This design was run with a modified .lib file in place of the original IHP SG13G2 PDK's. Gate delays, capacitances and power were changed (see the excerpt below), so these are not the results of the original IHP SG13G2. The PDK's .lef, .gds and wire RC files are unchanged.

--- src/rtl/frog_pkg.sv ---
// Shared types and default parameters for the frog hop controller slice.
package frog_pkg;

    localparam int unsigned DEF_HOP_STEPS      = 10;
    localparam int unsigned DEF_COOLDOWN_TICKS = 4;
    localparam int unsigned DEF_RESPAWN_TICKS  = 60;
    localparam int unsigned DEF_START_LIVES    = 3;

    localparam int unsigned LIVES_W  = 2;
    localparam int unsigned HOME_W   = 3;
    localparam int unsigned HOME_MAX = 7;

    typedef enum logic [2:0] {
        IDLE,
        HOP,
        COOLDOWN,
        DYING,
        GAME_OVER
    } hop_state_t;

    typedef enum logic [2:0] {
        DIR_NONE,
        DIR_UP,
        DIR_DOWN,
        DIR_LEFT,
        DIR_RIGHT
    } dir_t;

    typedef struct packed {
        logic up;
        logic down;
        logic left;
        logic right;
    } keys_t;

endpackage

--- src/rtl/frog_hop_ctrl_if.sv ---
// Signal bundle between the frog hop controller and its neighbours (keypad, timer, collision, mover).
interface frog_hop_ctrl_if;
    import frog_pkg::*;

    logic               frame_tick;
    logic               key_up;
    logic               key_down;
    logic               key_left;
    logic               key_right;
    logic               collision;
    logic               reached_home;
    logic               restart;

    logic               up;
    logic               down;
    logic               left;
    logic               right;
    logic               move_tick;
    logic               reset_position;
    logic [LIVES_W-1:0] lives;
    logic [HOME_W-1:0]  home_count;
    logic               hop_active;
    logic               game_over;

    modport master (
        output frame_tick, key_up, key_down, key_left, key_right,
               collision, reached_home, restart,
        input  up, down, left, right, move_tick, reset_position,
               lives, home_count, hop_active, game_over
    );

    modport slave (
        input  frame_tick, key_up, key_down, key_left, key_right,
               collision, reached_home, restart,
        output up, down, left, right, move_tick, reset_position,
               lives, home_count, hop_active, game_over
    );

endinterface

--- src/rtl/frog_key_edge.sv ---
// Rising-edge detect on the four raw key levels, priority-encoded up > down > left > right.
module frog_key_edge
    import frog_pkg::*;
(
    input  logic  CLK,
    input  logic  RESETn,
    input  keys_t keys,
    output dir_t  edge_dir_c
);

    keys_t prev_q;
    keys_t rise;

    always_ff @(posedge CLK or negedge RESETn) begin
        if (!RESETn) prev_q <= '0;
        else         prev_q <= keys;
    end

    assign rise = keys & ~prev_q;

    always_comb begin
        edge_dir_c = DIR_NONE;
        if      (rise.up)    edge_dir_c = DIR_UP;
        else if (rise.down)  edge_dir_c = DIR_DOWN;
        else if (rise.left)  edge_dir_c = DIR_LEFT;
        else if (rise.right) edge_dir_c = DIR_RIGHT;
    end

endmodule

--- src/rtl/frog_hop_ctrl.sv ---
// Frog hop sequencer: key edges to fixed-length hops, cooldown, death/respawn and home flow.
// Optional FROG_HOP_QUEUE_EN keeps a one-deep queue for a key edge seen during HOP/COOLDOWN.
module frog_hop_ctrl
    import frog_pkg::*;
#(
    parameter int unsigned HOP_STEPS      = DEF_HOP_STEPS,
    parameter int unsigned COOLDOWN_TICKS = DEF_COOLDOWN_TICKS,
    parameter int unsigned RESPAWN_TICKS  = DEF_RESPAWN_TICKS,
    parameter int unsigned START_LIVES    = DEF_START_LIVES
)(
    input  logic            CLK,
    input  logic            RESETn,
    frog_hop_ctrl_if.slave  bus
);

    localparam int unsigned STEP_W   = $clog2(HOP_STEPS + 1);
    localparam int unsigned TICK_MAX = (RESPAWN_TICKS > COOLDOWN_TICKS) ? RESPAWN_TICKS : COOLDOWN_TICKS;
    localparam int unsigned TICK_W   = $clog2(TICK_MAX + 1);

    hop_state_t         state_q, state_d;
    dir_t               dir_q, dir_d;
    dir_t               pend_q, pend_d;
    dir_t               edge_dir_c;
    logic [STEP_W-1:0]  step_q, step_d;
    logic [TICK_W-1:0]  tick_q, tick_d;
    logic [LIVES_W-1:0] lives_q, lives_d;
    logic [HOME_W-1:0]  home_q, home_d;
    logic               rst_pos_q, rst_pos_d;
    logic               hop_active_q, game_over_q;
    logic               live_c;
    keys_t              keys;
`ifdef FROG_HOP_QUEUE_EN
    dir_t               queue_q, queue_d;
`endif

    assign keys = {bus.key_up, bus.key_down, bus.key_left, bus.key_right};

    frog_key_edge u_key_edge (
        .CLK        (CLK),
        .RESETn     (RESETn),
        .keys       (keys),
        .edge_dir_c (edge_dir_c)
    );

    assign live_c = (state_q == IDLE) || (state_q == HOP) || (state_q == COOLDOWN);

    always_ff @(posedge CLK or negedge RESETn) begin
        if (!RESETn) begin
            state_q      <= IDLE;
            dir_q        <= DIR_NONE;
            pend_q       <= DIR_NONE;
            step_q       <= '0;
            tick_q       <= '0;
            lives_q      <= LIVES_W'(START_LIVES);
            home_q       <= '0;
            rst_pos_q    <= 1'b0;
            hop_active_q <= 1'b0;
            game_over_q  <= 1'b0;
`ifdef FROG_HOP_QUEUE_EN
            queue_q      <= DIR_NONE;
`endif
        end else begin
            state_q      <= state_d;
            dir_q        <= dir_d;
            pend_q       <= pend_d;
            step_q       <= step_d;
            tick_q       <= tick_d;
            lives_q      <= lives_d;
            home_q       <= home_d;
            rst_pos_q    <= rst_pos_d;
            hop_active_q <= (state_d == HOP);
            game_over_q  <= (state_d == GAME_OVER);
`ifdef FROG_HOP_QUEUE_EN
            queue_q      <= queue_d;
`endif
        end
    end

    always_comb begin
        state_d   = state_q;
        dir_d     = dir_q;
        pend_d    = pend_q;
        step_d    = step_q;
        tick_d    = tick_q;
        lives_d   = lives_q;
        home_d    = home_q;
        rst_pos_d = 1'b0;
`ifdef FROG_HOP_QUEUE_EN
        queue_d   = queue_q;
        if ((state_q == HOP || state_q == COOLDOWN) && queue_q == DIR_NONE && edge_dir_c != DIR_NONE)
            queue_d = edge_dir_c;
`endif

        case (state_q)
            IDLE: begin
                if (edge_dir_c != DIR_NONE) pend_d = edge_dir_c;
                // An edge arriving on the launch tick is dropped with the pending slot
                if (bus.frame_tick && pend_q != DIR_NONE) begin
                    state_d = HOP;
                    dir_d   = pend_q;
                    step_d  = STEP_W'(HOP_STEPS);
                    pend_d  = DIR_NONE;
                end
            end
            HOP: begin
                if (bus.frame_tick) begin
                    if (step_q <= STEP_W'(1)) begin
                        state_d = COOLDOWN;
                        dir_d   = DIR_NONE;
                        step_d  = '0;
                        tick_d  = TICK_W'(COOLDOWN_TICKS);
                    end else begin
                        step_d  = step_q - STEP_W'(1);
                    end
                end
            end
            COOLDOWN: begin
                if (bus.frame_tick) begin
                    if (tick_q <= TICK_W'(1)) begin
                        state_d = IDLE;
                        tick_d  = '0;
`ifdef FROG_HOP_QUEUE_EN
                        pend_d  = queue_d;
                        queue_d = DIR_NONE;
`endif
                    end else begin
                        tick_d  = tick_q - TICK_W'(1);
                    end
                end
            end
            DYING: begin
                if (bus.frame_tick) begin
                    if (tick_q <= TICK_W'(1)) begin
                        tick_d = '0;
                        if (lives_q == '0) begin
                            state_d = GAME_OVER;
                        end else begin
                            state_d   = IDLE;
                            rst_pos_d = 1'b1;
                        end
                    end else begin
                        tick_d = tick_q - TICK_W'(1);
                    end
                end
            end
            GAME_OVER: begin
                if (bus.restart) begin
                    state_d   = IDLE;
                    lives_d   = LIVES_W'(START_LIVES);
                    home_d    = '0;
                    rst_pos_d = 1'b1;
                end
            end
            default: state_d = IDLE;
        endcase

        // Collision outranks reached_home; both abort any hop and clear stored edges
        if (live_c && bus.collision) begin
            state_d = DYING;
            dir_d   = DIR_NONE;
            pend_d  = DIR_NONE;
            tick_d  = TICK_W'(RESPAWN_TICKS);
            lives_d = (lives_q != '0) ? lives_q - LIVES_W'(1) : '0;
`ifdef FROG_HOP_QUEUE_EN
            queue_d = DIR_NONE;
`endif
        end else if (live_c && bus.reached_home) begin
            state_d   = IDLE;
            dir_d     = DIR_NONE;
            pend_d    = DIR_NONE;
            step_d    = '0;
            rst_pos_d = 1'b1;
            home_d    = (home_q != HOME_W'(HOME_MAX)) ? home_q + HOME_W'(1) : home_q;
`ifdef FROG_HOP_QUEUE_EN
            queue_d   = DIR_NONE;
`endif
        end
    end

    assign bus.up             = (dir_q == DIR_UP);
    assign bus.down           = (dir_q == DIR_DOWN);
    assign bus.left           = (dir_q == DIR_LEFT);
    assign bus.right          = (dir_q == DIR_RIGHT);
    assign bus.move_tick      = bus.frame_tick & live_c;
    assign bus.reset_position = rst_pos_q;
    assign bus.lives          = lives_q;
    assign bus.home_count     = home_q;
    assign bus.hop_active     = hop_active_q;
    assign bus.game_over      = game_over_q;

endmodule

--- src/flat_wrapper.sv ---
// flat-port wrapper written by rule: the top's interface ports become plain ports
module frog_hop_ctrl_flat import frog_pkg::*;
#(
    parameter int unsigned HOP_STEPS      = DEF_HOP_STEPS,
    parameter int unsigned COOLDOWN_TICKS = DEF_COOLDOWN_TICKS,
    parameter int unsigned RESPAWN_TICKS  = DEF_RESPAWN_TICKS,
    parameter int unsigned START_LIVES    = DEF_START_LIVES
)
  (CLK, RESETn, bus_frame_tick, bus_key_up, bus_key_down, bus_key_left, bus_key_right, bus_collision, bus_reached_home, bus_restart, bus_up, bus_down, bus_left, bus_right, bus_move_tick, bus_reset_position, bus_lives, bus_home_count, bus_hop_active, bus_game_over);
  frog_hop_ctrl_if bus_i ();
  input  logic CLK;
  input  logic RESETn;
  input wire logic [$bits(bus_i.frame_tick)-1:0] bus_frame_tick;
  input wire logic [$bits(bus_i.key_up)-1:0] bus_key_up;
  input wire logic [$bits(bus_i.key_down)-1:0] bus_key_down;
  input wire logic [$bits(bus_i.key_left)-1:0] bus_key_left;
  input wire logic [$bits(bus_i.key_right)-1:0] bus_key_right;
  input wire logic [$bits(bus_i.collision)-1:0] bus_collision;
  input wire logic [$bits(bus_i.reached_home)-1:0] bus_reached_home;
  input wire logic [$bits(bus_i.restart)-1:0] bus_restart;
  output wire logic [$bits(bus_i.up)-1:0] bus_up;
  output wire logic [$bits(bus_i.down)-1:0] bus_down;
  output wire logic [$bits(bus_i.left)-1:0] bus_left;
  output wire logic [$bits(bus_i.right)-1:0] bus_right;
  output wire logic [$bits(bus_i.move_tick)-1:0] bus_move_tick;
  output wire logic [$bits(bus_i.reset_position)-1:0] bus_reset_position;
  output wire logic [$bits(bus_i.lives)-1:0] bus_lives;
  output wire logic [$bits(bus_i.home_count)-1:0] bus_home_count;
  output wire logic [$bits(bus_i.hop_active)-1:0] bus_hop_active;
  output wire logic [$bits(bus_i.game_over)-1:0] bus_game_over;
  assign bus_i.frame_tick = bus_frame_tick;
  assign bus_i.key_up = bus_key_up;
  assign bus_i.key_down = bus_key_down;
  assign bus_i.key_left = bus_key_left;
  assign bus_i.key_right = bus_key_right;
  assign bus_i.collision = bus_collision;
  assign bus_i.reached_home = bus_reached_home;
  assign bus_i.restart = bus_restart;
  assign bus_up = bus_i.up;
  assign bus_down = bus_i.down;
  assign bus_left = bus_i.left;
  assign bus_right = bus_i.right;
  assign bus_move_tick = bus_i.move_tick;
  assign bus_reset_position = bus_i.reset_position;
  assign bus_lives = bus_i.lives;
  assign bus_home_count = bus_i.home_count;
  assign bus_hop_active = bus_i.hop_active;
  assign bus_game_over = bus_i.game_over;
  frog_hop_ctrl #(.HOP_STEPS(HOP_STEPS), .COOLDOWN_TICKS(COOLDOWN_TICKS), .RESPAWN_TICKS(RESPAWN_TICKS), .START_LIVES(START_LIVES)) u_core (.CLK(CLK), .RESETn(RESETn), .bus(bus_i));
endmodule
--- config.mk ---
export PLATFORM = ihp-sg13g2
export DESIGN_NAME = frog_hop_ctrl_flat
export DESIGN_NICKNAME = d
export VERILOG_FILES = /design/src/rtl/frog_pkg.sv /design/src/rtl/frog_hop_ctrl_if.sv /design/src/rtl/frog_key_edge.sv /design/src/rtl/frog_hop_ctrl.sv /design/src/flat_wrapper.sv
export SDC_FILE = /design/constraint.sdc
export NUM_CORES = 1
export LEC_CHECK = 0
export ABC_CLOCK_PERIOD_IN_PS = 1100
export CAP_MARGIN = 20
export CELL_PAD_IN_SITES_DETAIL_PLACEMENT = 0
export CELL_PAD_IN_SITES_GLOBAL_PLACEMENT = 1
export CORE_MARGIN = 25
export CORE_UTILIZATION = 45
export CTS_BUF_LIST = sg13g2_buf_4
export DETAILED_ROUTE_END_ITERATION = 6
export DONT_BUFFER_PORTS = 1
export LIB_FILES = /design/modified/sg13g2_stdcell_typ_1p20V_25C.lib
export MAX_ROUTING_LAYER = Metal4
export PLACE_DENSITY = 0.78
export SETUP_SLACK_MARGIN = 0.5
export SYNTH_ARGS = -nofsm -noshare
export SYNTH_HDL_FRONTEND = slang
export SYNTH_HIERARCHICAL = 1
export SYNTH_SLANG_ARGS = --single-unit
--- constraint.sdc ---
create_clock -name CLK -period 1.1 [get_ports CLK]
set_input_delay 0.275 -clock CLK [delete_from_list [all_inputs] [get_ports CLK]]
set_output_delay 0.275 -clock CLK [all_outputs]
set_load 0.02 [all_outputs]
--- ihp-sg13g2_excerpts/config.mk ---
# Excerpt of ihp-sg13g2/config.mk
# A value set with ?= is a default, which the design's own settings replace.
export DONT_USE_CELLS += \
sg13g2_lgcp_1 \
sg13g2_sighold \
sg13g2_slgcp_1 \
sg13g2_dfrbp_2
export IO_PLACER_V ?= Metal2
export IO_PLACER_H ?= Metal3
export MIN_ROUTING_LAYER    ?= Metal2
export MAX_ROUTING_LAYER    ?= Metal5
--- ihp-sg13g2_excerpts/tech.lef ---
# Excerpt of ihp-sg13g2/lef/sg13g2_tech.lef
LAYER Metal2
  TYPE ROUTING ;
  DIRECTION VERTICAL ;
  PITCH 0.48 ;
  WIDTH 0.20 ;
END Metal2
LAYER Metal3
  TYPE ROUTING ;
  DIRECTION HORIZONTAL ;
  PITCH 0.42 ;
  WIDTH 0.20 ;
END Metal3
LAYER Metal4
  TYPE ROUTING ;
  DIRECTION VERTICAL ;
  PITCH 0.48 ;
  WIDTH 0.20 ;
END Metal4
LAYER Metal5
  TYPE ROUTING ;
  DIRECTION HORIZONTAL ;
  PITCH 0.42 ;
  WIDTH 0.20 ;
END Metal5
# Excerpt of ihp-sg13g2/lef/sg13g2_stdcell.lef
SITE CoreSite
  CLASS CORE ;
  SIZE 0.48 BY 3.78 ;
END CoreSite
--- ihp-sg13g2_excerpts/setRC.tcl ---
# Excerpt of ihp-sg13g2/setRC.tcl
# kohm/um and pF/um, for estimates until the routed wires are extracted.
set_layer_rc -layer Metal2 -resistance 2.53519E-03 -capacitance 1.69121E-04
set_layer_rc -layer Metal3 -resistance 1.54329E-03 -capacitance 1.82832E-04
set_layer_rc -layer Metal4 -resistance 6.31424E-04 -capacitance 1.66454E-04
set_layer_rc -layer Metal5 -resistance 6.84051E-04 -capacitance 8.57431E-05
set_wire_rc -signal -resistance 2.07259E-03 -capacitance 1.73072E-04
set_wire_rc -clock -resistance 2.48603E-03 -capacitance 1.44812E-04
--- ihp-sg13g2_excerpts/modified/cells.lib ---
/* modified .lib (not the original values) */
/* An excerpt, not the whole library; the values are the modified ones that the flow read. Cells:
   for some kinds of gate, the type with the most total area after synthesis of the first run. It
   also covers part of the worst setup path after synthesis of the first run. Some of that path's
   arcs have their delay table, with only the index points near the path's slews and loads. Where
   several tables fit an arc's edges, the slowest sets its delay; tables that set no delay on this
   path are left out. Further tables are examples, with their first few index points only.
   Everything else is left out. */
/* /design/modified/sg13g2_stdcell_typ_1p20V_25C.lib (modified) */
library (sg13g2_stdcell_typ_1p20V_25C) {
  delay_model : table_lookup;
  capacitive_load_unit (1,pf);
  leakage_power_unit : "1pW";
  time_unit : "1ns";
  voltage_unit : "1V";
  input_threshold_pct_fall : 50;
  input_threshold_pct_rise : 50;
  nom_voltage : 1.2;
  output_threshold_pct_fall : 50;
  output_threshold_pct_rise : 50;
  slew_lower_threshold_pct_fall : 20;
  slew_lower_threshold_pct_rise : 20;
  slew_upper_threshold_pct_fall : 80;
  slew_upper_threshold_pct_rise : 80;
  power_lut_template (POWER_7x7ds1) {
    variable_1 : input_transition_time;
    variable_2 : total_output_net_capacitance;
  }
  lu_table_template (TIMING_DELAY_7x7ds1) {
    variable_1 : input_net_transition;
    variable_2 : total_output_net_capacitance;
  }
  power_lut_template (passive_POWER_7x1ds1) {
    variable_1 : input_transition_time;
  }
  cell (sg13g2_a21oi_1) {
    area : 9.072;
    cell_leakage_power : 62.9624;
    pin (Y) {
      direction : "output";
      function : "!((A1*A2)+B1)";
      timing () {
        related_pin : "A2";
        timing_sense : negative_unate;
        timing_type : combinational;
        cell_rise (TIMING_DELAY_7x7ds1) {
          index_1 ("0.0186, 0.0966");
          index_2 ("0.001, 0.0234");
          values ( \
            "0.0401102, 0.136109", \
            "0.0606809, 0.160335" \
          );
        }
      }
      internal_power () {
        related_pin : "B1";
        rise_power (POWER_7x7ds1) {
          index_1 ("0.0186, 0.0966, 0.174");
          index_2 ("0.001, 0.0234");
          values ( \
            "0.00264574, 0.00317362", \
            "0.00257561, 0.00288001", \
            "0.00275729, 0.0027897" \
          );
        }
      }
    }
    pin (A1) {
      direction : "input";
      capacitance : 0.0030742;
    }
    pin (A2) {
      direction : "input";
      capacitance : 0.00311048;
    }
    pin (B1) {
      direction : "input";
      capacitance : 0.00293586;
    }
  }
  cell (sg13g2_and2_1) {
    area : 9.072;
    cell_leakage_power : 67.4289;
    pin (X) {
      direction : "output";
      function : "(A*B)";
      timing () {
        related_pin : "A";
        timing_sense : positive_unate;
        timing_type : combinational;
        cell_rise (TIMING_DELAY_7x7ds1) {
          index_1 ("0.0186, 0.0966");
          index_2 ("0.001, 0.0234, 0.039");
          values ( \
            "0.0457453, 0.0932066, 0.123362", \
            "0.0679562, 0.116089, 0.146192" \
          );
        }
      }
    }
    pin (A) {
      direction : "input";
      capacitance : 0.00254256;
    }
    pin (B) {
      direction : "input";
      capacitance : 0.00253612;
    }
  }
  cell (sg13g2_buf_1) {
    area : 7.2576;
    cell_leakage_power : 75.0156;
    pin (X) {
      direction : "output";
      function : "A";
    }
    pin (A) {
      direction : "input";
      capacitance : 0.00264817;
    }
  }
  cell (sg13g2_buf_2) {
    area : 9.072;
    pin (X) {
      direction : "output";
      function : "A";
      timing () {
        related_pin : "A";
        timing_sense : positive_unate;
        timing_type : combinational;
        cell_rise (TIMING_DELAY_7x7ds1) {
          index_1 ("0.0186, 0.0966");
          index_2 ("0.001, 0.0468");
          values ( \
            "0.056629, 0.127464", \
            "0.0944435, 0.16637" \
          );
        }
      }
    }
    pin (A) {
      direction : "input";
      capacitance : 0.00306453;
    }
  }
  cell (sg13g2_dfrbpq_1) {
    area : 48.9888;
    cell_leakage_power : 204.206;
    pin (Q) {
      direction : "output";
      function : "IQ";
      timing () {
        related_pin : "CLK";
        timing_sense : non_unate;
        timing_type : rising_edge;
        cell_rise (TIMING_DELAY_7x7ds1) {
          index_1 ("0.0186, 0.0966, 0.174");
          index_2 ("0.001, 0.0234");
          values ( \
            "0.14537, 0.206047", \
            "0.180311, 0.241523", \
            "0.204183, 0.265283" \
          );
        }
      }
    }
    pin (CLK) {
      direction : "input";
      capacitance : 0.00296356;
      internal_power () {
        rise_power (passive_POWER_7x1ds1) {
          index_1 ("0.0186, 0.0966");
          values ( \
            "0.0109363, 0.0105539" \
          );
        }
      }
    }
    pin (D) {
      direction : "input";
      capacitance : 0.00151899;
    }
    pin (RESET_B) {
      direction : "input";
      capacitance : 0.00544273;
    }
    ff (IQ,IQN) {
      clear : "RESET_B'";
      clocked_on : "CLK";
      next_state : "D";
    }
  }
  cell (sg13g2_inv_1) {
    area : 5.4432;
    cell_leakage_power : 42.2121;
    pin (Y) {
      direction : "output";
      function : "!(A)";
      timing () {
        related_pin : "A";
        timing_sense : negative_unate;
        timing_type : combinational;
        cell_rise (TIMING_DELAY_7x7ds1) {
          index_1 ("0.0186, 0.0966");
          index_2 ("0.001, 0.0234, 0.039");
          values ( \
            "0.0211816, 0.0874438, 0.131981", \
            "0.0410284, 0.1312, 0.177512" \
          );
        }
      }
    }
    pin (A) {
      direction : "input";
      capacitance : 0.00266673;
    }
  }
  cell (sg13g2_mux2_1) {
    area : 18.144;
    cell_leakage_power : 145.34;
    pin (X) {
      direction : "output";
      function : "(!S*A0)+(S*A1)";
      timing () {
        related_pin : "S";
        timing_sense : negative_unate;
        timing_type : combinational;
        when : "(A0 * !A1)";
        cell_fall (TIMING_DELAY_7x7ds1) {
          index_1 ("0.0966, 0.174, 0.3294");
          index_2 ("0.001, 0.0234, 0.039");
          values ( \
            "0.201231, 0.278456, 0.320868", \
            "0.226121, 0.303209, 0.345795", \
            "0.261825, 0.339023, 0.381491" \
          );
        }
      }
    }
    pin (A0) {
      direction : "input";
      capacitance : 0.00322544;
    }
    pin (A1) {
      direction : "input";
      capacitance : 0.00334615;
    }
    pin (S) {
      direction : "input";
      capacitance : 0.00585836;
    }
  }
  cell (sg13g2_nand2_1) {
    area : 7.2576;
    cell_leakage_power : 45.4975;
    pin (Y) {
      direction : "output";
      function : "!(A*B)";
      timing () {
        related_pin : "B";
        timing_sense : negative_unate;
        timing_type : combinational;
        cell_fall (TIMING_DELAY_7x7ds1) {
          index_1 ("0.0186, 0.0966");
          index_2 ("0.001, 0.0234");
          values ( \
            "0.0266463, 0.097413", \
            "0.0453677, 0.125446" \
          );
        }
      }
    }
    pin (A) {
      direction : "input";
      capacitance : 0.00277049;
    }
    pin (B) {
      direction : "input";
      capacitance : 0.002859;
    }
  }
  cell (sg13g2_nor3_1) {
    area : 9.072;
    cell_leakage_power : 45.6404;
    pin (Y) {
      direction : "output";
      function : "!(A+B+C)";
    }
    pin (A) {
      direction : "input";
      capacitance : 0.00334219;
    }
    pin (B) {
      direction : "input";
      capacitance : 0.00335471;
    }
    pin (C) {
      direction : "input";
      capacitance : 0.00321762;
    }
  }
  cell (sg13g2_nor4_1) {
    area : 10.8864;
    pin (Y) {
      direction : "output";
      function : "!(A+B+C+D)";
      timing () {
        related_pin : "D";
        timing_sense : negative_unate;
        timing_type : combinational;
        cell_rise (TIMING_DELAY_7x7ds1) {
          index_1 ("0.0186, 0.0966");
          index_2 ("0.001, 0.0234");
          values ( \
            "0.0848261, 0.405414", \
            "0.113931, 0.43573" \
          );
        }
      }
    }
    pin (A) {
      direction : "input";
      capacitance : 0.00331529;
    }
    pin (B) {
      direction : "input";
      capacitance : 0.00333333;
    }
    pin (C) {
      direction : "input";
      capacitance : 0.00329929;
    }
    pin (D) {
      direction : "input";
      capacitance : 0.00314417;
    }
  }
  cell (sg13g2_o21ai_1) {
    area : 9.072;
    cell_leakage_power : 87.3816;
    pin (Y) {
      direction : "output";
      function : "!((A1+A2)*B1)";
      timing () {
        related_pin : "A1";
        timing_sense : negative_unate;
        timing_type : combinational;
        cell_rise (TIMING_DELAY_7x7ds1) {
          index_1 ("0.0186, 0.0966, 0.174");
          index_2 ("0.001, 0.0234");
          values ( \
            "0.0741941, 0.248226", \
            "0.105837, 0.284196", \
            "0.126411, 0.314979" \
          );
        }
      }
      internal_power () {
        related_pin : "B1";
        rise_power (POWER_7x7ds1) {
          index_1 ("0.0186, 0.0966");
          index_2 ("0.001, 0.0234, 0.039");
          values ( \
            "0.00157079, 0.00204713, 0.00204006", \
            "0.00142854, 0.00182821, 0.00186435" \
          );
        }
      }
    }
    pin (A1) {
      direction : "input";
      capacitance : 0.00360756;
    }
    pin (A2) {
      direction : "input";
      capacitance : 0.00357444;
    }
    pin (B1) {
      direction : "input";
      capacitance : 0.0034343;
    }
  }
  cell (sg13g2_or3_1) {
    area : 12.7008;
    cell_leakage_power : 64.6192;
    pin (X) {
      direction : "output";
      function : "(A+B+C)";
      timing () {
        related_pin : "A";
        timing_sense : positive_unate;
        timing_type : combinational;
        cell_rise (TIMING_DELAY_7x7ds1) {
          index_1 ("0.0186, 0.0966");
          index_2 ("0.001, 0.0234");
          values ( \
            "0.0555185, 0.113689", \
            "0.0906801, 0.14919" \
          );
        }
      }
    }
    pin (A) {
      direction : "input";
      capacitance : 0.0033725;
    }
    pin (B) {
      direction : "input";
      capacitance : 0.00328592;
    }
    pin (C) {
      direction : "input";
      capacitance : 0.003124;
    }
  }
}
(results with the modified .lib)
### After elaboration in Yosys (flattened, before gate mapping)

Index checks and enable logic that the tools add are counted.

* logic and storage cells: 117
* register bits after elaboration: 31
* memories kept: 0
* bits of input ports: 10
* memory bits (writable): 0
* bits in read-only memories: 0
* bits in latches: 0

* $add $sub $neg: 4
* shift-type cells: 0
* magnitude comparators: 2
* multipliers: 0
* bitwise logic cells: 3
* reduce and logical (&&, ||, !) cells: 21
* div/mod/pow operators: 0
* mux-type cells: 55
* equal/unequal tests: 18

Operators with widths (number)
* 3-bit two-way mux: 30
* 6-bit two-way mux: 5
* 4-bit two-way mux: 5
* 3-bit case mux with 5 select lines: 1
* 3-bit by 2-bit equality test with 1-bit output (second input constant): 4
* 4-bit != test (second input constant): 3
* 6-bit case mux with 2 select lines: 1
* 3-bit nonzero test: 4
* 3-bit by 1-bit equality test with 1-bit output (second input constant): 3
* 3-bit equality test (second input constant): 3
* 3-bit != test (second input constant): 3
* 2-bit two-way mux: 4
* 4-bit case mux with 2 select lines: 1
* 4-bit AND reduction: 2
* 4-bit nonzero test: 2
* 6-bit by 1-bit <= comparator with 1-bit output (second input constant): 1
* 1-bit two-way mux: 6
* 3-bit case mux with 2 select lines: 1
* 2-bit nonzero test: 3
* 6-bit by 1-bit subtractor with 6-bit output (second input constant): 1
* 4-bit AND: 1
* 4-bit by 1-bit <= comparator with 1-bit output (second input constant): 1
* 4-bit inverter: 1
* 2-bit AND reduction: 2
* 12 further kinds: 15

### Depth between registers and ports, before layout

Gate-level depths: netlist of the first run.

* word-level depth: 12
* depth in mapped cells: 6

### Modules after synthesis

Netlist of the first run, hierarchy kept.

By module, submodules not included
* frog_hop_ctrl: sequential area each 1273.7 sq um, cells an instance 179, area each 2759.6 sq um, times used 1
* frog_key_edge: sequential area each 196.0 sq um, cells an instance 13, area each 284.8 sq um, times used 1

### Worst setup path after synthesis of the first run

OpenSTA, ideal clock, no wires.

* path kind: input port to flip-flop
* from: input port bus_frame_tick
* to: register u_core.step_q[1]
* library setup time: 114 ps
* data required time: 986 ps
* path slack: 20 ps
* stages on the path: 5
* arrival: 966 ps
* cells stage by stage: buf_2 nand2_1 nor4_1 mux2_1 a21oi_1

* cells in the longest elaborated chain, start to end: 5
* elaborated cells between the ends (all ways): 6

RTL lines
* start: declaration: line flat_wrapper.sv:13 `input wire logic [$bits(bus_i.frame_tick)-1:0] bus_frame_tick;`
* 1-bit logical AND: line frog_hop_ctrl.sv:98 `if (bus.frame_tick && pend_q != DIR_NONE) begin`
* 4-bit two-way mux: line frog_hop_ctrl.sv:98
* 4-bit case mux with 2 select lines *: line frog_hop_ctrl.sv:94 `case (state_q)`
* 4-bit two-way mux: line frog_hop_ctrl.sv:167 `end else if (live_c && bus.reached_home) begin`
* 4-bit two-way mux *: line frog_hop_ctrl.sv:158 `if (live_c && bus.collision) begin`
* net u_core.step_d[1]: line frog_hop_ctrl.sv:24 `logic [STEP_W-1:0] step_q, step_d;`
* end signal: assignment: line frog_hop_ctrl.sv:66 `step_q <= step_d;`
* end: declaration: line frog_hop_ctrl.sv:24

Mark *: on every way through the listed nets, which the timed path passes. The rest lies on a longest branch.
A chain may end at the register's enable or synchronous reset.

### The excerpt's cells in the synthesized netlist of the first run

Cells by type
* dfrbpq_1: number 30, area of all instances 1469.7 sq um
* a21oi_1: number 18, area of all instances 163.3 sq um
* o21ai_1: number 13, area of all instances 117.9 sq um
* nand2_1: number 15, area of all instances 108.9 sq um
* mux2_1: number 5, area of all instances 90.7 sq um
* nor3_1: number 9, area of all instances 81.6 sq um
* inv_1: number 14, area of all instances 76.2 sq um
* and2_1: number 7, area of all instances 63.5 sq um
* or3_1: number 4, area of all instances 50.8 sq um
* nor4_1: number 3, area of all instances 32.7 sq um
* buf_1: number 4, area of all instances 29.0 sq um
* buf_2: number 2, area of all instances 18.1 sq um
* types not in the excerpt (18): number 68, area of all instances 741.9 sq um
* all cells: number 192, area of all instances 3044.4 sq um

### Slew, load and delay along the worst setup path after synthesis of the first run

OpenSTA, ideal clock, no wires.

* path kind: input port to flip-flop
* input arrival: 0.2750 ns

Arc by arc
* buf_2: pins A -> X, transitions rise -> rise, input slew 0.0000 ns, fanout 10, output load 0.0284 pF, arc delay 0.0898 ns
* nand2_1: pins B -> Y, transitions rise -> fall, input slew 0.0685 ns, fanout 1, output load 0.0030 pF, arc delay 0.0456 ns
* nor4_1: pins D -> Y, transitions fall -> rise, input slew 0.0268 ns, fanout 3, output load 0.0119 pF, arc delay 0.2435 ns
* mux2_1: pins S -> X, transitions rise -> fall, input slew 0.3076 ns, fanout 1, output load 0.0031 pF, arc delay 0.2639 ns
* a21oi_1: pins A2 -> Y, transitions fall -> rise, input slew 0.0415 ns, fanout 1, output load 0.0015 pF, arc delay 0.0483 ns

* arrival: 0.9662 ns
* data required time: 0.9865 ns
* path slack: 0.0203 ns

(results with the modified .lib)
==> metrics.md, run 1 <==
| Metric | Value |
|---|---|
| Final wirelength | 6.39 mm |
| Tcrit/Tclk final | 93.0% |
| Total track usage | 7.15% |
| Post-DP HPWL | 4.30 mm |
| Post-route ant nets | 0 |
| Initial drt markers | 95 |
| Pint | 0.00282 W |
| Cell variety after synth | 30 |
| CTS Sinks | 30 |
| DRC viols | 0 |
| Seq pwr share | 51.3% |
| Post-synthesis compound-gate area fraction | 13.7% |
| Crit path cell chain | buf_8, nand2b_2, nor2_2 |
| Crit-path leading delay family | simple AND/OR/NAND/NOR gates |
| CP peak stage delay | 190 ps |
| Core footprint | 6480 µm² |
| Max Fclk | 977 MHz |
| CTS root buffer | buf_4 |
| Clock power frac | 14.2% |
| Pin count of the biggest net entering global routing | 31 |
| CTS tree | built |
| Max-Slew Margin vs Limit | 90.9% |
| Gr ovfl total | 0 |
| # IOs | 23 |
| Minimum clock period | 1020 ps |
| # Taps | 0 |
| Wire length per cell | 25.2 µm |
| Max-cap check violation count | 0 |
| Die Ht | 132 µm |
| Sw Pwr | 0.00124 W |
| Worst path arrival time | 750 ps |
| Pins over their slew limit | 0 |
| Diodes inserted | 0 |
| Multi-input combinational cell area | 1550 µm² |
| H-tree depth | 3 |
| Vias in the first global route | 1579 |
| Worst clock skew | 5.26 ps |
| Row count | 21 |
| Post-Syn Instances | 192 |
| Die W | 132 µm |
| CTS Hold Buffers Added | 0 |
| Total power | 0.00406 W |
| Layout area overhead | 26.2% |
| Main combinational cell family by area after synthesis | simple AND/OR/NAND/NOR gates |
| Run status | completed |
| Post-Synthesis Cell Area | 3040 µm² |
| Post-route setup TNS | 0 ps |
| Slowest cell on crit path | dfrbpq_2 |
| Fin. Hold Viols | 0 |
| Startpoint type of the worst setup path | register |
| I/O Buffers | 0 |
| Inserted Clock Buffers | 9 |
| Mux share of post-synthesis cell area | 2.98% |
| Worst EP required | 820 ps |
| GP Congestion | 0.604 |
| Vias per cell | 6.49 |
| Worst slew pin tran | 227 ps |
| Clock Latency Late Sink | 230 ps |
| Crit end category | output port |
| Leak Pwr | 80.1 nW |
| Clock-pin transition on the worst setup and hold timing paths | 40 ps |
| Reg area | 1500 µm² |
| Drt pass-1 iters | 4 |
| Register area share after synthesis | 48.3% |
| Pins over their fanout limit | 0 |
| Gate power share | 34.5% |
| Crit path max fanout | 4 |
| FILL cells | 358 |
| RSZ-0062 raised after global routing | true |
| Cell Pwr Density | 1060 nW/µm² |
| Post-synthesis xor/xnor area fraction | 0% |
| Ratio of cells with drive above 1 in the final layout | 33.9% |
| Switch share | 30.6% |
| Initial antenna violation count | 0 |
| Ys Warns | 5 |
| Max Root-Sink Buffers | 2 |
| Max IR drop VDD | 8370 µV |
| Final setup violation count | 0 |
| Crit Path Class | register to output port |
| HP Class | input pin to register |
| Vias | 1648 |
| #FFs+latches synth | 30 |
| Fin nets | 260 |
| Initial core utilization | 47.0% |
| CP Buf/Inv Count | 1 |
| DIE AREA | 17500 µm² |
| First-pass GRT wire length | 10.0 mm |
| Simple logic cell fraction of the synthesized area | 29.7% |
| Mean post-synth cell area | 15.9 µm² |
| Mapped Nets | 202 |
==> timing repair <==
action | CTS | global route
pin swaps | 25 | 17
resized for setup | 50 | 14
setup buffers | 26 | 15
endpoints found under the setup margin | 39 | 39
cloned | 0 | 0
==> placed cells by master (no fill, tap or decap), types with 6 or more instances in the layout <==
cell and instances:
inv_1 16, nor3_2 8, a21oi_1 14, buf_4 12
nand2b_1 11, nand3_1 6, dfrbpq_2 17, o21ai_1 13
dfrbpq_1 13, buf_2 20, nand2_1 12, and2_1 7
buf_1 27, nor2_1 7
==> Yosys cell counts <==
| cell type | number | area share, % |
|---|---|---|
| a21o_1 | 3 | 1.3 |
| a21oi_1 | 18 | 5.4 |
| a221oi_1 | 3 | 1.4 |
| a22oi_1 | 5 | 1.8 |
| and2_1 | 7 | 2.1 |
| and3_1 | 3 | 1.3 |
| and4_1 | 3 | 1.4 |
| buf_1 | 4 | 0.95 |
| buf_2 | 2 | 0.60 |
| buf_4 | 1 | 0.48 |
| buf_8 | 1 | 0.77 |
| dfrbpq_1 | 30 | 48 |
| inv_1 | 14 | 2.5 |
| mux2_1 | 5 | 3.0 |
| nand2_1 | 15 | 3.6 |
| nand2b_1 | 12 | 3.6 |
| nand3_1 | 6 | 1.8 |
| nand3b_1 | 4 | 1.7 |
| nand4_1 | 5 | 1.8 |
| nor2_1 | 11 | 2.6 |
| nor2_2 | 1 | 0.36 |
| nor2b_1 | 5 | 1.5 |
| nor2b_2 | 1 | 0.42 |
| nor3_1 | 9 | 2.7 |
| nor3_2 | 2 | 1.1 |
| nor4_1 | 3 | 1.1 |
| nor4_2 | 1 | 0.72 |
| o21ai_1 | 13 | 3.9 |
| or3_1 | 4 | 1.7 |
| or4_1 | 1 | 0.48 |
==> final timing paths <==
kind                                 startpoint                           to  slack, ps  cells past startpoint
max                        u_core/bus.game_over                bus_move_tick         80                      3
min                               bus_key_right  u_core/u_key_edge/prev_q[0]         60                      0
max reg2reg                   u_core/state_q[0]              u_core/dir_q[1]        110                      6
min reg2reg                    u_core/step_q[2]             u_core/step_q[2]        290                      2
max in group asynchronous                RESETn             u_core/pend_q[0]        940                      0
min in group asynchronous                RESETn             u_core/tick_q[4]        130                      0
==> power groups by stage <==
stage	sequential [W]	clock (W)	combinational, W
after detailed placement	0.00210	0	0.00101
after CTS	0.00209	0.000593	0.00127
after global placement	0.00208	0	0.000984
final	0.00208	0.000575	0.00140
after global routing	0.00211	0.000645	0.00153
after floorplan	0.00202	0	0.000895
==> sequential cells by signal, indices dropped and copies added (netlist names), 2 cells and up <==
signal and cells:
u_core/tick_q 6, u_core/step_q 4, u_core/u_key_edge/prev_q 4, u_core/bus.home_count 3
u_core/dir_q 3, u_core/pend_q 3, u_core/bus.lives 2, u_core/state_q 2
==> kinds of logic (layout without fill, tap and decap cells) <==
group | count (synthesis) | after routing
AOI/OAI and AO/OA | 42 | 42
buffers and inverters | 22 | 84
DFF | 30 | 30
muxes | 5 | 5
and+or+nand+nor | 93 | 93
==> cell type report <==
| type | instances | share of cell area [%] |
|---|---|---|
| repair buffers | 55 | 14.0 |
| multi-input cells | 140 | 40.2 |
| clock buffers | 9 | 3.40 |
| flip-flops and latches | 30 | 39.0 |
| inverters | 14 | 2.46 |
| clock inverters | 6 | 0.850 |
==> metal layers <==
metal / track usage (%) / share of wire (%) / wire length, µm / vias to the layer above
Metal1: - / - / - / 821
Metal2: 13.0 / 53 / 3400 / 767
Metal3: 8.00 / 42 / 2690 / 60
Metal4: 0.210 / 4.8 / 306 / 0
Metal5: - / 0 / 0 / -
==> per-stage QoR <==
stage	std cells	util (%)	cell area [µm²]	hold WS, ps	worst slack (ps)
6_report	254	59.3	3840	64.7	76.5
5_1_grt	254	59.3	3840	29.9	25.2
4_1_cts	239	56.9	3690	51.6	68.3
3_5_place_dp	198	48.5	3140	268	39.9
3_3_place_gp	198	48.5	3140	262	109
2_1_floorplan	192	-	3180	250	74.3
(Power assumes the default switching activity.)
==> run 2, diff against run 1 <==
Settings changed: SYNTH_HIERARCHICAL 1 to not set.
(results with the modified .lib)
==> run 2 against run 1 <==
Net effect: via count decreased by 10%; combinational power decreased by 14%; total power decreased by 3.3%; largest power group unchanged; clock-buffer cell count unchanged; worst setup slack got worse by 15 ps; register-to-register slack got worse by 50 ps; non-clock buffer count decreased by 15; clock skew increased by 1.5 ps; area after synthesis decreased by 7.8%; worst hold slack got worse by 1.3 ps.
==> metrics.md, run 2 <==
| Metric | Value |
|---|---|
| Layout area overhead | 25.4% |
| Pins over their slew limit | 0 |
| Vias in the first global route | 1402 |
| Pins over their fanout limit | 0 |
| # IOs | 23 |
| Worst clock skew | 6.75 ps |
| Core footprint | 5910 µm² |
| Max Root-Sink Buffers | 2 |
| Clock Latency Late Sink | 230 ps |
| Initial core utilization | 47.5% |
| Synth Flop Type | dfrbpq_1 |
| Yosys top cell by area | dfrbpq_1 |
| Worst EP required | 1230 ps |
| FILL cells | 325 |
| Clock-pin transition on the worst setup and hold timing paths | 40 ps |
| Number of flip-flops under the largest register name | 6 |
| Final setup violation count | 0 |
| Ratio of cells with drive above 1 in the final layout | 37.1% |
| First-pass GRT wire length | 8.72 mm |
| # Taps | 0 |
| Max-cap check violation count | 0 |
| Post-route ant nets | 0 |
| Initial drt markers | 93 |
| DIE AREA | 16600 µm² |
| Crit Path Class | register to register |
| GP Congestion | 0.599 |
| Row count | 20 |
| Top cells by count, synth | 30 x dfrbpq_1, 22 x a21oi_1, 20 x nand2_1, 20 x o21ai_1, 15 x nor2_1 |
| Worst slew pin tran | 228 ps |
| Reg area | 1500 µm² |
| Max IR drop VDD | 10300 µV |
| Metal2 wire length | 3.19 mm |
| Final instance area | 3520 µm² |
| Run status | completed |
| Leak Pwr | 72.8 nW |
| Die Ht | 129 µm |
| Area after DPL | 2900 µm² |
| Gr ovfl total | 0 |
| Diodes inserted | 0 |
| Total power | 0.00392 W |
| Worst path arrival time | 1170 ps |
| CTS Sinks | 30 |
| Most frequent cells in the layout | 27 x buf_1, 20 x o21ai_1, 18 x nand2_1, 18 x dfrbpq_2, 13 x a21oi_1 |
| Max-Slew Margin vs Limit | 90.9% |
| Wire length per cell | 25.8 µm |
| Fin. Hold Viols | 0 |
| Ys Warns | 1 |
| Register area share after synthesis | 52.4% |
| Post-DP HPWL | 3.90 mm |
| Minimum clock period | 1040 ps |
| Main area contributors after synthesis | dfrbpq_1 52%, a21oi_1 7.1%, o21ai_1 6.5% |
| H-tree depth | 3 |
| Initial antenna violation count | 0 |
| Post-Synthesis Cell Area | 2810 µm² |
| Mean post-synth cell area | 15.9 µm² |
| Top-area cell type share of the netlist area | 52.4% |
| Mapped Nets | 187 |
| Most common cell after layout, fill and taps aside | buf_1 |
| DR WL Metal3 | 2.46 mm |
| Largest Register | u_core.tick_q |
| RSZ-0062 raised after global routing | true |
| #FFs+latches synth | 30 |
| DRC viols | 0 |
| Final Non-Filler Cells | 229 |
| Hold_ws | 63.3 ps |
| Post-Syn Instances | 177 |
| Max Fclk | 963 MHz |
| CTS root buffer | buf_4 |
| Crit end category | register |
| Vias per cell | 6.45 |
| I/O Buffers | 0 |
| Final wirelength | 5.90 mm |
| Drt pass-1 iters | 4 |
| Post-route setup TNS | 0 ps |
| Crit path max fanout | 5 |
| HP Class | input pin to register |
| WL Metal4 | 247 µm |
| Cell Pwr Density | 1110 nW/µm² |
| Die W | 129 µm |
| Vias | 1478 |
| Cell variety after synth | 27 |
| CTS tree | built |
| Startpoint type of the worst setup path | register |
| Top Registers | u_core.tick_q x6, u_core.step_q x4, u_core.u_key_edge.prev_q x4 |
| Inserted Clock Buffers | 9 |
| Total track usage | 6.87% |
| Most frequent cell after synthesis | dfrbpq_1 |
| Placed insts | 182 |
| Pin count of the biggest net entering global routing | 31 |
| Multi-input combinational cell area | 1420 µm² |
| Tcrit/Tclk final | 94.4% |
| Fin nets | 234 |
==> run 2: through the flow <==
step	util, %	setup slack (ps)
floorplan	-	101
global placement	49.1	98.2
detailed placement	49.1	55.1
CTS	56.3	112
global route	59.5	26.6
finish	59.5	61.9
==> run 2: path summary, 6_finish.rpt <==
| check | start | to | slack (ps) | depth (start not counted) |
|---|---|---|---|---|
| min in group asynchronous | RESETn | u_core.tick_q[2] | 130 | 0 |
| worst min register to register | u_core.pend_q[0] | u_core.dir_q[0] | 270 | 2 |
| worst min-delay path | bus_key_left | u_core.u_key_edge.prev_q[1] | 60 | 0 |
| max in group asynchronous | RESETn | u_core.dir_q[1] | 940 | 0 |
| worst max-delay path | u_core.bus.game_over | u_core.step_q[2] | 60 | 7 |
| worst max register to register | u_core.bus.game_over | u_core.step_q[2] | 60 | 7 |
==> run 2: cell type report <==
type | count | area share (%)
Clock buffer | 9 | 3.71
Clock inverter | 7 | 1.08
Inverter | 7 | 1.75
Multi-Input combinational cell | 136 | 40.3
Sequential cell | 30 | 42.7
Timing Repair Buffer | 40 | 10.5
==> run 2: where the power goes <==
group          switching [W]  total [W]  internal [W]
sequential          0.000260    0.00214       0.00188
combinational       0.000640    0.00121      0.000572
clock               0.000292   0.000576      0.000284
==> run 2: routing by layer <==
metal | part of all wire, % | track usage [%] | up-vias
Metal1 | - | - | 738
Metal2 | 54 | 12.5 | 691
Metal3 | 42 | 7.73 | 49
Metal4 | 4.2 | 0.171 | 0
Metal5 | 0 | - | -
==> run 2: kinds of logic (layout without fill, tap and decap cells) <==
family	after synthesis	in the layout	synth area share, %
buf+inv	11	63	3.04
flops	30	30	52.4
simple gates	90	90	29.0
mux	1	1	0.646
compound gates	45	45	15.0
==> run 2: worst max-delay path, stage by stage, from the launching register on <==
cell	delay, ps
dfrbpq_2	190
nand2b_2	130
buf_1	90
buf_1	70
or4_2	190
o21ai_1	70
mux2_1	160
nor2_2	40
==> run 2: what timing repair did <==
action                     4_1_cts  5_1_grt
setup buffers                   18       13
gates resized for setup         38       20
pin swaps                       12       12
hold buffers                     0        0
setup endpoints to repair       39       39
==> run 3, diff against run 2 <==
Settings changed: MAX_ROUTING_LAYER Metal4 to not set.
(results with the modified .lib)
==> run 3 against run 2 <==
Net effect: clock skew about the same; worst setup slack worse by 6.2 ps; flip-flop and latch count unchanged; via count down 1.6%; global-route usage down 1.9 points; sequential power about the same; die area unchanged; design area up 0.77%; clock-buffer cell count unchanged; first-iteration DRC count down 9.7%; core utilization up 0.46 points; largest power group unchanged; highest routed layer is now Metal5.
==> metrics.md, run 3 (synthesis gave the netlist of run 2 again) <==
| Metric | Value |
|---|---|
| Run status | completed |
| Layout area overhead | 26.4% |
| Drt pass-1 iters | 4 |
| Metal2 wire length | 3.28 mm |
| Final wirelength | 5.93 mm |
| Util after Layout | 60.0% |
| Total track usage | 4.97% |
| Pins over their fanout limit | 0 |
| Reg2reg setup slack | 60 ps |
| Post-route setup TNS | 0 ps |
| Leak Pwr | 72.6 nW |
| Cell mode on critical path | buf_1 |
| Crit path max fanout | 5 |
| Pins over their slew limit | 0 |
| Inserted Clock Buffers | 9 |
| Max-Slew Margin vs Limit | 90.9% |
| Most common cell after layout, fill and taps aside | buf_1 |
| CTS root buffer | buf_4 |
| Diodes inserted | 0 |
| Worst R2R End | u_core.step_q[2] |
| Initial core utilization | 47.5% |
| Vias | 1455 |
| Row count | 20 |
| Pin count of the biggest net entering global routing | 31 |
| Crit end category | register |
| H-tree depth | 3 |
| Number of flip-flops under the largest register name | 6 |
| Worst EP required | 1230 ps |
| Placed insts | 182 |
| Minimum clock period | 1040 ps |
| DRC viols | 0 |
| Die Ht | 129 µm |
| Largest Register | u_core.tick_q |
| CP startpoint | u_core.bus.game_over |
| Ratio of cells with drive above 1 in the final layout | 36.4% |
| Final Non-Filler Cells | 231 |
| Fin. Hold Viols | 0 |
| DR WL Metal3 | 2.43 mm |
| Crit path cell chain | nand2b_2, buf_1, buf_1, or4_2, o21ai_1, mux2_1, nor2_2 |
| Pint | 0.00276 W |
| Cell Pwr Density | 1120 nW/µm² |
| Worst slew pin tran | 228 ps |
| Clock Latency Late Sink | 230 ps |
| WL Metal4 | 214 µm |
| Sw Pwr | 0.00120 W |
| CP Buf/Inv Count | 2 |
| Final setup violation count | 0 |
| Area after DPL | 2900 µm² |
| CTS Sinks | 30 |
| Gr ovfl total | 0 |
| WP depth | 7 |
| Gate power share | 31.4% |
| Vias in the first global route | 1393 |
| Post-DP HPWL | 3.90 mm |
| HP Class | input pin to register |
| Clock power frac | 14.5% |
| Final instance area | 3550 µm² |
| Crit-path leading delay family | simple AND/OR/NAND/NOR gates |
| Vias per cell | 6.30 |
| # IOs | 23 |
| RSZ-0062 raised after global routing | true |
| Seq pwr share | 54.1% |
| # Taps | 0 |
| Max Root-Sink Buffers | 2 |
| CTS Hold Buffers Added | 0 |
| Slowest cell on crit path | dfrbpq_2 |
| Worst reg2reg path startpoint | u_core.bus.game_over |
| Startpoint type of the worst setup path | register |
| First-pass GRT wire length | 8.70 mm |
| CP peak stage delay | 190 ps |
| Clock-pin transition on the worst setup and hold timing paths | 40 ps |
| Hold_ws | 64.2 ps |
| CP endpoint | u_core.step_q[2] |
| Top Registers | u_core.tick_q x6, u_core.step_q x4, u_core.u_key_edge.prev_q x4 |
| CTS tree | built |
| DIE AREA | 16600 µm² |
| Initial drt markers | 84 |
| Most frequent cells in the layout | 29 x buf_1, 20 x o21ai_1, 18 x nand2_1 |
| Worst clock skew | 6.63 ps |
| Post-route ant nets | 0 |
| Worst path arrival time | 1170 ps |
| Fin nets | 236 |
| Max Fclk | 958 MHz |
| Worst R2R Path Depth | 7 |
| Initial antenna violation count | 0 |
| Die W | 129 µm |
| Crit Path Class | register to register |
| I/O Buffers | 0 |
| Switch share | 30.3% |
| Max IR drop VDD | 10400 µV |
| Core footprint | 5910 µm² |
| Max-cap check violation count | 0 |
| Wire length per cell | 25.7 µm |
| Tcrit/Tclk final | 94.9% |
| GP Congestion | 0.487 |
==> run 3: how the worst min path moves through the flow <==
stage / start / slack, ps / cells after the start / endpoint
floorplan: u_core.pend_q[0] / 250 / 2 / u_core.pend_q[0]
global placement: u_core.pend_q[0] / 260 / 2 / u_core.pend_q[0]
detailed placement: u_core.pend_q[0] / 260 / 2 / u_core.pend_q[0]
CTS: bus_key_left / 50 / 0 / u_core.u_key_edge.prev_q[1]
global route: bus_key_left / 30 / 0 / u_core.u_key_edge.prev_q[1]
finish: bus_key_left / 60 / 0 / u_core.u_key_edge.prev_q[1]
==> run 3: through the flow <==
step	setup WS, ps	total power, W
after detailed placement	55.1	0.00302
after floorplan	101	0.00286
after global placement	98.2	0.00298
after CTS	112	0.00376
after global routing	34.8	0.00416
final	55.7	0.00396
==> run 3: per-layer routing <==
metal	GRT usage [%]	part of all wire, %	vias up
Metal5	0	0.084	-
Metal4	0.171	3.6	4
Metal3	7.71	41	36
Metal2	12.6	55	675
Metal1	-	-	740
==> run 3: repair_timing <==
action,CTS,global route
pin swaps,12,14
setup endpoints to repair,39,39
gates resized for setup,38,20
setup buffers,18,15
==> run 3: power groups by stage <==
stage,clock network (W),registers [W],logic [W]
6_report,0.000575,0.00214,0.00124
5_1_grt,0.000633,0.00218,0.00135
4_1_cts,0.000588,0.00212,0.00105
3_5_place_dp,0,0.00210,0.000920
3_3_place_gp,0,0.00209,0.000895
2_1_floorplan,0,0.00203,0.000830
==> run 3: cell type report <==
type	count	area, µm²
Multi-Input combinational cell	136	1420
Clock inverter	7	38.1
Clock buffer	9	131
Inverter	7	61.7
Timing Repair Buffer	42	397
Fill cell	322	2370
Sequential cell	30	1500
